===== config.mk =====
export PLATFORM = ihp-sg13g2
export DESIGN_NAME = branch_cmp_serial_flat
export DESIGN_NICKNAME = d
export VERILOG_FILES = /design/src/rtl/branch_cmp_serial_if.sv /design/src/rtl/branch_cmp_serial.sv /design/src/flat_wrapper.sv
export SDC_FILE = /design/constraint.sdc
export NUM_CORES = 1
export LEC_CHECK = 0
export BUFFER_PORTS_ARGS = -buffer_cell sg13g2_buf_2
export CAP_MARGIN = 20
export CORE_ASPECT_RATIO = 0.75
export CORE_MARGIN = 25
export CORE_UTILIZATION = 50
export CTS_CLUSTER_SIZE = 5
export DETAILED_ROUTE_END_ITERATION = 8
export HOLD_SLACK_MARGIN = 0.08
export MAX_ROUTING_LAYER = Metal4
export PLACE_DENSITY = 0.77
export SLEW_MARGIN = 20
export SYNTH_ARGS = -nofsm -noshare
export SYNTH_HDL_FRONTEND = slang
export SYNTH_SLANG_ARGS = --single-unit

===== constraint.sdc =====
create_clock -name clk_i -period 1 [get_ports clk_i]
set_input_delay 0.15 -clock clk_i [delete_from_list [all_inputs] [get_ports clk_i]]
set_output_delay 0.15 -clock clk_i [all_outputs]
set_load 0.005 [all_outputs]

===== src/rtl/branch_cmp_serial_if.sv =====
// rtl/branch_cmp_serial_if.sv - handshake/operand bundle for branch_cmp_serial
//
// Purpose: groups the compare request, operands, flush and result signals.
// Signals:
//   start, mode[2:0], ID_rd1/ID_rd2[WIDTH-1:0], flush : requester -> comparator
//   ready, valid, result, zero, lt                   : comparator -> requester
// Modports: master (requester side), slave (comparator side).
interface branch_cmp_serial_if #(
   parameter int WIDTH = 32
);
   logic             start;
   logic [2:0]       mode;
   logic [WIDTH-1:0] ID_rd1;
   logic [WIDTH-1:0] ID_rd2;
   logic             flush;
   logic             ready;
   logic             valid;
   logic             result;
   logic             zero;
   logic             lt;

   modport master (
      output start, mode, ID_rd1, ID_rd2, flush,
      input  ready, valid, result, zero, lt
   );

   modport slave (
      input  start, mode, ID_rd1, ID_rd2, flush,
      output ready, valid, result, zero, lt
   );
endinterface


===== src/rtl/branch_cmp_serial.sv =====
// rtl/branch_cmp_serial.sv - digit-serial EQ/NE/LT/GE(U) branch comparator
//
// Purpose: compares two WIDTH-bit operands DIGIT bits per cycle, MSB first,
// and reports a mode-selected branch decision plus zero/lt flags.
// Ports:
//   clk_i    : rising-edge clock
//   rst_n    : asynchronous active-low reset
//   bus_if   : branch_cmp_serial_if.slave (start/mode/operands/flush in,
//              ready/valid/result/zero/lt out)
// Optional feature macro: BRANCH_CMP_EARLY_EXIT_EN
//   defined     - leave BUSY on the first differing digit
//   not defined - every compare takes exactly N BUSY cycles
module branch_cmp_serial #(
   parameter int WIDTH = 32,
   parameter int DIGIT = 8
) (
   input  logic                clk_i,
   input  logic                rst_n,
   branch_cmp_serial_if.slave  bus_if
);

   localparam int N  = WIDTH / DIGIT;
   localparam int CW = (N > 1) ? $clog2(N) : 1;

   localparam logic [1:0] ST_IDLE = 2'd0;
   localparam logic [1:0] ST_BUSY = 2'd1;
   localparam logic [1:0] ST_DONE = 2'd2;

   localparam logic [2:0] M_EQ  = 3'd0;
   localparam logic [2:0] M_NE  = 3'd1;
   localparam logic [2:0] M_LT  = 3'd2;
   localparam logic [2:0] M_GE  = 3'd3;
   localparam logic [2:0] M_LTU = 3'd4;
   localparam logic [2:0] M_GEU = 3'd5;

   localparam logic [CW-1:0] CNT_LAST = CW'(N - 1);

   logic [1:0]       state_q,   state_d;
   logic [WIDTH-1:0] a_q,       a_d;
   logic [WIDTH-1:0] b_q,       b_d;
   logic [2:0]       mode_q,    mode_d;
   logic [CW-1:0]    cnt_q,     cnt_d;
   logic             decided_q, decided_d;
   logic             lt_int_q,  lt_int_d;
   logic             result_q,  result_d;
   logic             zero_q,    zero_d;
   logic             lt_q,      lt_d;

   logic [DIGIT-1:0] dig_a, dig_b;
   logic             dig_diff;
   logic             decided_now;
   logic             lt_now;
   logic             last_digit;
   logic             finish;
   logic             signed_mode;
   logic             zero_fin;
   logic             lt_fin;

   assign dig_a       = a_q[WIDTH-1 -: DIGIT];
   assign dig_b       = b_q[WIDTH-1 -: DIGIT];
   assign dig_diff    = (dig_a != dig_b);
   // Once a digit has differed, the ordering is fixed; later digits are ignored.
   assign decided_now = decided_q | dig_diff;
   assign lt_now      = decided_q ? lt_int_q : (dig_a < dig_b);
   assign last_digit  = (cnt_q == CNT_LAST);
   assign zero_fin    = ~decided_now;
   assign lt_fin      = decided_now & lt_now;
   assign signed_mode = (bus_if.mode == M_LT) || (bus_if.mode == M_GE);

`ifdef BRANCH_CMP_EARLY_EXIT_EN
   assign finish = last_digit | dig_diff;
`else
   assign finish = last_digit;
`endif

   always_comb begin
      state_d   = state_q;
      a_d       = a_q;
      b_d       = b_q;
      mode_d    = mode_q;
      cnt_d     = cnt_q;
      decided_d = decided_q;
      lt_int_d  = lt_int_q;
      result_d  = result_q;
      zero_d    = zero_q;
      lt_d      = lt_q;
      case (state_q)
         ST_IDLE: begin
            // flush has priority over a simultaneous start
            if (bus_if.start && !bus_if.flush) begin
               a_d    = bus_if.ID_rd1;
               b_d    = bus_if.ID_rd2;
               mode_d = bus_if.mode;
               // Flipping the sign bits turns two's-complement order into
               // plain unsigned order, so one digit comparator serves both.
               a_d[WIDTH-1] = bus_if.ID_rd1[WIDTH-1] ^ signed_mode;
               b_d[WIDTH-1] = bus_if.ID_rd2[WIDTH-1] ^ signed_mode;
               cnt_d     = '0;
               decided_d = 1'b0;
               lt_int_d  = 1'b0;
               state_d   = ST_BUSY;
            end
         end
         ST_BUSY: begin
            if (bus_if.flush) begin
               state_d = ST_IDLE;
            end else begin
               a_d       = a_q << DIGIT;
               b_d       = b_q << DIGIT;
               cnt_d     = cnt_q + 1'b1;
               decided_d = decided_now;
               lt_int_d  = lt_now;
               if (finish) begin
                  zero_d = zero_fin;
                  lt_d   = lt_fin;
                  case (mode_q)
                     M_NE:         result_d = ~zero_fin;
                     M_LT, M_LTU:  result_d = lt_fin;
                     M_GE, M_GEU:  result_d = ~lt_fin;
                     default:      result_d = zero_fin;   // EQ and reserved
                  endcase
                  state_d = ST_DONE;
               end
            end
         end
         ST_DONE: begin
            state_d = ST_IDLE;
         end
         default: begin
            state_d = ST_IDLE;
         end
      endcase
   end

   always_ff @(posedge clk_i or negedge rst_n) begin
      if (!rst_n) begin
         state_q   <= ST_IDLE;
         a_q       <= '0;
         b_q       <= '0;
         mode_q    <= M_EQ;
         cnt_q     <= '0;
         decided_q <= 1'b0;
         lt_int_q  <= 1'b0;
         result_q  <= 1'b0;
         zero_q    <= 1'b0;
         lt_q      <= 1'b0;
      end else begin
         state_q   <= state_d;
         a_q       <= a_d;
         b_q       <= b_d;
         mode_q    <= mode_d;
         cnt_q     <= cnt_d;
         decided_q <= decided_d;
         lt_int_q  <= lt_int_d;
         result_q  <= result_d;
         zero_q    <= zero_d;
         lt_q      <= lt_d;
      end
   end

   assign bus_if.ready  = (state_q == ST_IDLE);
   assign bus_if.valid  = (state_q == ST_DONE);
   assign bus_if.result = result_q;
   assign bus_if.zero   = zero_q;
   assign bus_if.lt     = lt_q;

endmodule


===== src/flat_wrapper.sv =====
// flat-port wrapper written by rule: the top's interface ports become plain ports
module branch_cmp_serial_flat 
#(
   parameter int WIDTH = 32,
   parameter int DIGIT = 8
)
  (clk_i, rst_n, bus_if_start, bus_if_mode, bus_if_ID_rd1, bus_if_ID_rd2, bus_if_flush, bus_if_ready, bus_if_valid, bus_if_result, bus_if_zero, bus_if_lt);
  branch_cmp_serial_if #(.WIDTH(WIDTH)) bus_if_i ();
  input  logic clk_i;
  input  logic rst_n;
  input wire logic [$bits(bus_if_i.start)-1:0] bus_if_start;
  input wire logic [$bits(bus_if_i.mode)-1:0] bus_if_mode;
  input wire logic [$bits(bus_if_i.ID_rd1)-1:0] bus_if_ID_rd1;
  input wire logic [$bits(bus_if_i.ID_rd2)-1:0] bus_if_ID_rd2;
  input wire logic [$bits(bus_if_i.flush)-1:0] bus_if_flush;
  output wire logic [$bits(bus_if_i.ready)-1:0] bus_if_ready;
  output wire logic [$bits(bus_if_i.valid)-1:0] bus_if_valid;
  output wire logic [$bits(bus_if_i.result)-1:0] bus_if_result;
  output wire logic [$bits(bus_if_i.zero)-1:0] bus_if_zero;
  output wire logic [$bits(bus_if_i.lt)-1:0] bus_if_lt;
  assign bus_if_i.start = bus_if_start;
  assign bus_if_i.mode = bus_if_mode;
  assign bus_if_i.ID_rd1 = bus_if_ID_rd1;
  assign bus_if_i.ID_rd2 = bus_if_ID_rd2;
  assign bus_if_i.flush = bus_if_flush;
  assign bus_if_ready = bus_if_i.ready;
  assign bus_if_valid = bus_if_i.valid;
  assign bus_if_result = bus_if_i.result;
  assign bus_if_zero = bus_if_i.zero;
  assign bus_if_lt = bus_if_i.lt;
  branch_cmp_serial #(.WIDTH(WIDTH), .DIGIT(DIGIT)) u_core (.clk_i(clk_i), .rst_n(rst_n), .bus_if(bus_if_i));
endmodule

; Yosys cells after proc, flatten, opt, wreduce, memory -nomap -nowiden
; Index checks and enable logic that the tools add are counted.
[classes]
bitwise_logic = 7
n_eq_ne = 14
addsub = 1
n_lt_le_gt_ge = 1
n_mux = 20
reduce_logical = 11
[ops]
columns = operator, count
row1 = $mux W32, 4
row2 = $pmux W32 S2, 2
row3 = $eq A3 B2 Y1 const B, 4
row4 = $mux W2, 5
row5 = $lt A8 B8 Y1, 1
row6 = $ne A8 B8 Y1, 1
row7 = $pmux W2 S2, 2
row8 = $eq A3 B3 Y1 const B, 2
row9 = $reduce_and A3 Y1, 2
row10 = $eq A2 B2 Y1 const B, 2
row11 = $mux W1, 4
row12 = $pmux W1 S2, 2
row13 = $reduce_and A2 Y1, 2
row14 = $reduce_or A2 Y1, 2
row15 = $eq A3 B1 Y1 const B, 1
row16 = $ne A3 B2 Y1 const B, 1
row17 = $not A1 Y1, 3
row18 = $pmux W1 S3, 1
row19 = $add A2 B1 Y2 const B, 1
row20 = $eq A2 B1 Y1 const B, 1
row21 = $logic_not A2 Y1, 1
row22 = $ne A2 B1 Y1 const B, 1
row23 = $ne A2 B2 Y1 const B, 1
row24 = $reduce_bool A2 Y1, 1
row25 = 6 further kinds, 7
[totals]
out_inout_bits = 5
reg_bits = 76
in_bits = 71
word_cells = 64

; Logic depth before layout (Yosys ltp)
[logic_depth]
word_depth = 5
mapped_depth = 8
ltp_nobuf = 6

; Worst setup path before layout
; No wires, ideal clock.
[synth_timing]
kind = register to register
start = register u_core.state_q[1]
end = register u_core.a_q[30]
setup_ps = 122
synth_period_minus_slack_ps = 1035
slack_ps = -35
path_stages_with_launch = 8
required_ps = 878
t_arrival_ps = 914
path_buffers = 3
cell_sequence = dfrbpq_1 -> nand2b_1 -> buf_2 -> or2_1 -> nand2b_1 -> buf_4 -> buf_8 -> mux2_1
[synth_between]
elab_chain_len = 3
elab_cells_between_ends = 7
classes_between = eq/ne (3) / mux (1) / reduce/logical (3)
[synth_lines]
columns = item, line_no
row1 = "start, declared", branch_cmp_serial.sv:38  ; logic [1:0] state_q, state_d;
row2 = "start signal, assigned", branch_cmp_serial.sv:148  ; state_q <= state_d;
row3 = $eq A2 B1 Y1 / $logic_not A2 Y1 (equally long branches), branch_cmp_serial.sv:87  ; case (state_q)
row4 = $ne A2 B2 Y1 (no source line) (tied with other cells), --
row5 = $reduce_and A3 Y1 (no source line), --
row6 = "end signal, assigned", branch_cmp_serial.sv:138  ; a_q <= '0;
row7 = "end signal, assigned", branch_cmp_serial.sv:149  ; a_q <= a_d;
row8 = "end, declared", branch_cmp_serial.sv:39  ; logic [WIDTH-1:0] a_q, a_d;
; Several ways; a longest one is shown, not always the timed one.
; A chain may end at the register's enable or synchronous reset.

; Worst setup path after layout
[layout_timing]
start = register u_core.b_q[31]
end = register u_core.result_q (netlist: u_core.bus_if.result)
[layout_between]
elab_chain_len = 5
elab_cells_between_ends = 8
classes_between = order compare (1) / eq/ne (1) / mux (2) / bitwise (4)
[layout_lines]
columns = item, line_no
row1 = "start, declared", branch_cmp_serial.sv:40  ; logic [WIDTH-1:0] b_q, b_d;
row2 = "start signal, assigned", branch_cmp_serial.sv:139  ; b_q <= '0;
row3 = "start signal, assigned", branch_cmp_serial.sv:150  ; b_q <= b_d;
row4 = $lt A8 B8 Y1 / $ne A8 B8 Y1 (equally long branches), "branch_cmp_serial.sv:64, branch_cmp_serial.sv:61"
row5 = $mux W1 / $or A1 B1 Y1 (equally long branches), "branch_cmp_serial.sv:64, branch_cmp_serial.sv:63"
row6 = $and A1 B1 Y1, branch_cmp_serial.sv:67  ; assign lt_fin = decided_now & lt_now;
row7 = $not A1 Y1, branch_cmp_serial.sv:119  ; M_GE, M_GEU: result_d = ~lt_fin;
row8 = $pmux W1 S3 *, branch_cmp_serial.sv:116  ; case (mode_q)
row9 = "end signal, assigned", branch_cmp_serial.sv:155  ; result_q <= result_d;
row10 = "end, declared", branch_cmp_serial.sv:45  ; logic result_q, result_d;
; Every way passes the cells marked *; elsewhere a longest branch is shown, timed or not.

==> qor.yml <==
detailed_routing:
  drtIter0Drc: 177
  wl_metal3_um: 6240
  wl_metal2_um: 7730
  via_per_inst: 5.82
  vias: 2979
  drt_wl_total_um: 14200
  wl_metal4_um: 199
  firstDrtPassIters: 4
  wl_per_cell_um: 27.7
  ant_nets: 0
  remaining_drc_errors: 0
global_route:
  grt_pass1_wl_um: 20600
  grt_overflow: 0
  grt_max_degree: 17
  gr-usage-all-layers: 0.0937
  antenna_found_initial: 0
  grt_pass1_vias: 3178
timing:
  worst_pin_slew_ns: 0.233
  finalCriticalPeriod_ns: 1.11
  clock_skew_ns: 0.00531
  setup_slack_ns: -0.109
  hold_viol: 0
  fmax_mhz: 902
  drv_fanout: 1
  rsz0062_at_grt: "true"
  fin_crit_sh: 1.11
  slew-limit-headroom: 0.907
  drv_slew: 0
  setup_viol: 71
status:
  outcome: "finished with violations"
  violations: "max-fanout violations, negative setup slack"
clocking:
  clock_latency_ns: 0.33
  clockBufferDepth: 2
  cts-root-buf: "buf_4"
  clk_pin_slew_ns: 0.03
  cts_tree: "done"
  cts.htree.levels: 4
  cts.sinks: 76
  cts_buffers: 17
place:
  pre_cts_ws_ns: -0.135
  routabilityCongestion: 0.639
  port_buffers: 75
  hpwl_um: 10200
synth:
  syn_nets: 387
  synth_mux_area_frac: 0.243
  synth_xor_xnor_area_share: 0.0171
  yosysWarningCount: 1
  synth_compound_area_frac: 0.0745
  ys.flop_type: "dfrbpq_1"
  synth_comb_area_leader: "multiplexers"
  ys_seq_area_frac: 0.547
  ys_types: 27
  synth.avg_cell_area_um2: 21.5
  synth_seq_cells: 76
  synth_area_mm2: 0.00681
  syn_inst: 316
  synthSimpleGateAreaFrac: 0.0698
floorplan:
  rows: 26
  num_io_pins: 76
  fp.dieH_um: 151
  die_x_um: 185
  start_util: 0.517
  coreArea_mm2: 0.0132
  num_tap_cells: 0
  dieArea_mm2: 0.0279
setup_path:
  start_kind: "flip-flop"
  endpoint_kind: "flip-flop"
  critPathRequiredTime_ns: 1.21
  crit_type: "reg2reg"
  worstPathMaxFanout: 4
  r2r_cells: 6
  arrival_ns: 1.32
  ff2ff_setup_slack_ns: -0.11
pwr:
  power_mw: 11.4
  power_density_mw_per_mm2: 1190
  max-vdd-ir-drop_mv: 11.1
  leakage_nw: 322
final_layout:
  multi_input_area_mm2: 0.00280
  regArea_mm2: 0.00374
  fill_cells: 521
  area_delta_synth_final_pct: 41.1
  diodes: 0
  fin_nets: 581
  drive_above_1_share: 0.311
  utilization: 0.730
hold_path:
  holdPathStages: 3
  hp-class: "in2reg"
job:
  maxCapViolations: 0
==> report_power, final <==
| part | internal, mW | switching [mW] |
|---|---|---|
| Clock | 1.22 | 0.781 |
| Combinational | 2.00 | 1.21 |
| Sequential | 5.73 | 0.462 |
==> path summary, 6_finish.rpt <==
kind	startpoint	to
setup / recovery	u_core.b_q[31]$_DFFE_PN0P_	u_core.bus_if.result$_DFFE_PN0P_
hold / removal	bus_if_ID_rd1[12]	u_core.a_q[12]$_DFFE_PN0P_
min in group asynchronous	rst_n	u_core.b_q[5]$_DFFE_PN0P_
hold reg to reg	u_core.a_q[1]$_DFFE_PN0P_	u_core.a_q[1]$_DFFE_PN0P_
max in group asynchronous	rst_n	u_core.b_q[28]$_DFFE_PN0P_
setup reg to reg	u_core.b_q[31]$_DFFE_PN0P_	u_core.bus_if.result$_DFFE_PN0P_
==> cell type report <==
type,count,area share
Inverter,26,0.0147
Timing Repair Buffer,191,0.261
Clock inverter,4,0.00227
Multi-Input combinational cell,198,0.292
Sequential cell,76,0.389
Clock buffer,17,0.0408
==> flip-flops by register name, indices dropped and copies added (netlist names) <==
| signal | flops |
|---|---|
| u_core.a_q | 32 |
| u_core.b_q | 32 |
| u_core.bus_if.lt | 1 |
| u_core.bus_if.result | 1 |
| u_core.bus_if.zero | 1 |
| u_core.cnt_q | 2 |
| u_core.decided_q | 1 |
| u_core.lt_int_q | 1 |
| u_core.mode_q | 3 |
| u_core.state_q | 2 |
==> through the flow <==
| stage | setup TNS (ns) | cells | area (um2) | hold slack (ns) |
|---|---|---|---|---|
| 2_1_floorplan | -0.387 | 316 | 6820 | 0.223 |
| 3_3_place_gp | -2.51 | 446 | 8160 | 0.287 |
| 3_5_place_dp | -3.18 | 446 | 8160 | 0.292 |
| 4_1_cts | -2.30 | 494 | 9170 | 0.0811 |
| 5_1_grt | -6.65 | 512 | 9610 | 0.0786 |
| 6_report | -3.73 | 512 | 9610 | 0.0965 |
==> timing repair <==
item,in CTS,in global routing
gates resized for setup,24,27
hold endpoints to repair,22,14
hold buffers,21,14
pin swaps,23,7
endpoints found under the setup margin,63,71
setup buffers,6,5
==> synth_stat cells, types with 2 or more instances <==
master / instances / area share
a221oi_1: 4 / 0.0085
a22oi_1: 18 / 0.029
nor3_1: 2 / 0.0027
a21o_1: 5 / 0.0093
a21oi_1: 6 / 0.0080
xor2_1: 2 / 0.0043
and2_1: 3 / 0.0040
nand2_1: 16 / 0.017
dfrbpq_1: 76 / 0.55
buf_8: 4 / 0.014
mux2_1: 91 / 0.24
xnor2_1: 6 / 0.013
o21ai_1: 15 / 0.020
nor2b_1: 6 / 0.0080
buf_2: 2 / 0.0027
nor3_2: 2 / 0.0048
nand2b_1: 6 / 0.0080
buf_1: 9 / 0.0096
nand4_1: 2 / 0.0032
nor4_2: 2 / 0.0064
nor2_1: 6 / 0.0064
inv_1: 26 / 0.021
nand3_1: 3 / 0.0040
==> cell families (layout without fill, tap and decap cells) <==
| group | count (synthesis) | count (layout) |
|---|---|---|
| xor gates and xnor gates | 8 | 8 |
| AOI/OAI and AO/OA | 48 | 48 |
| buffers and inverters | 42 | 238 |
| DFF | 76 | 76 |
| and+or+nand+nor | 51 | 51 |
| muxes | 91 | 91 |
==> worst max-delay path, stage by stage, from the launching register on <==
cell	delay (ns)
dfrbpq_1	0.19
xor2_1	0.12
nor3_2	0.16
a221oi_1	0.12
a22oi_1	0.18
a21o_1	0.15
nand3_1	0.07
==> cells in the final DEF, fill, tap and decap left out, drive strengths merged, types with 5 or more instances in the layout <==
| master | netlist | layout |
|---|---|---|
| dfrbpq | 76 | 76 |
| o21ai | 15 | 15 |
| dlygate4sd3 | 0 | 35 |
| inv | 26 | 30 |
| xnor2 | 6 | 6 |
| a21o | 5 | 5 |
| nand2 | 16 | 16 |
| buf | 16 | 173 |
| nor2b | 6 | 6 |
| a22oi | 18 | 18 |
| nor2 | 6 | 6 |
| nand2b | 6 | 6 |
| mux2 | 91 | 91 |
| a21oi | 6 | 6 |
==> routing by layer <==
metal,track usage,up-vias,part of all wire
Metal4,0,0,0.014
Metal2,0.163,1352,0.55
Metal5,-,-,0
Metal1,-,1573,-
Metal3,0.112,54,0.44
(Power assumes the default switching activity.)
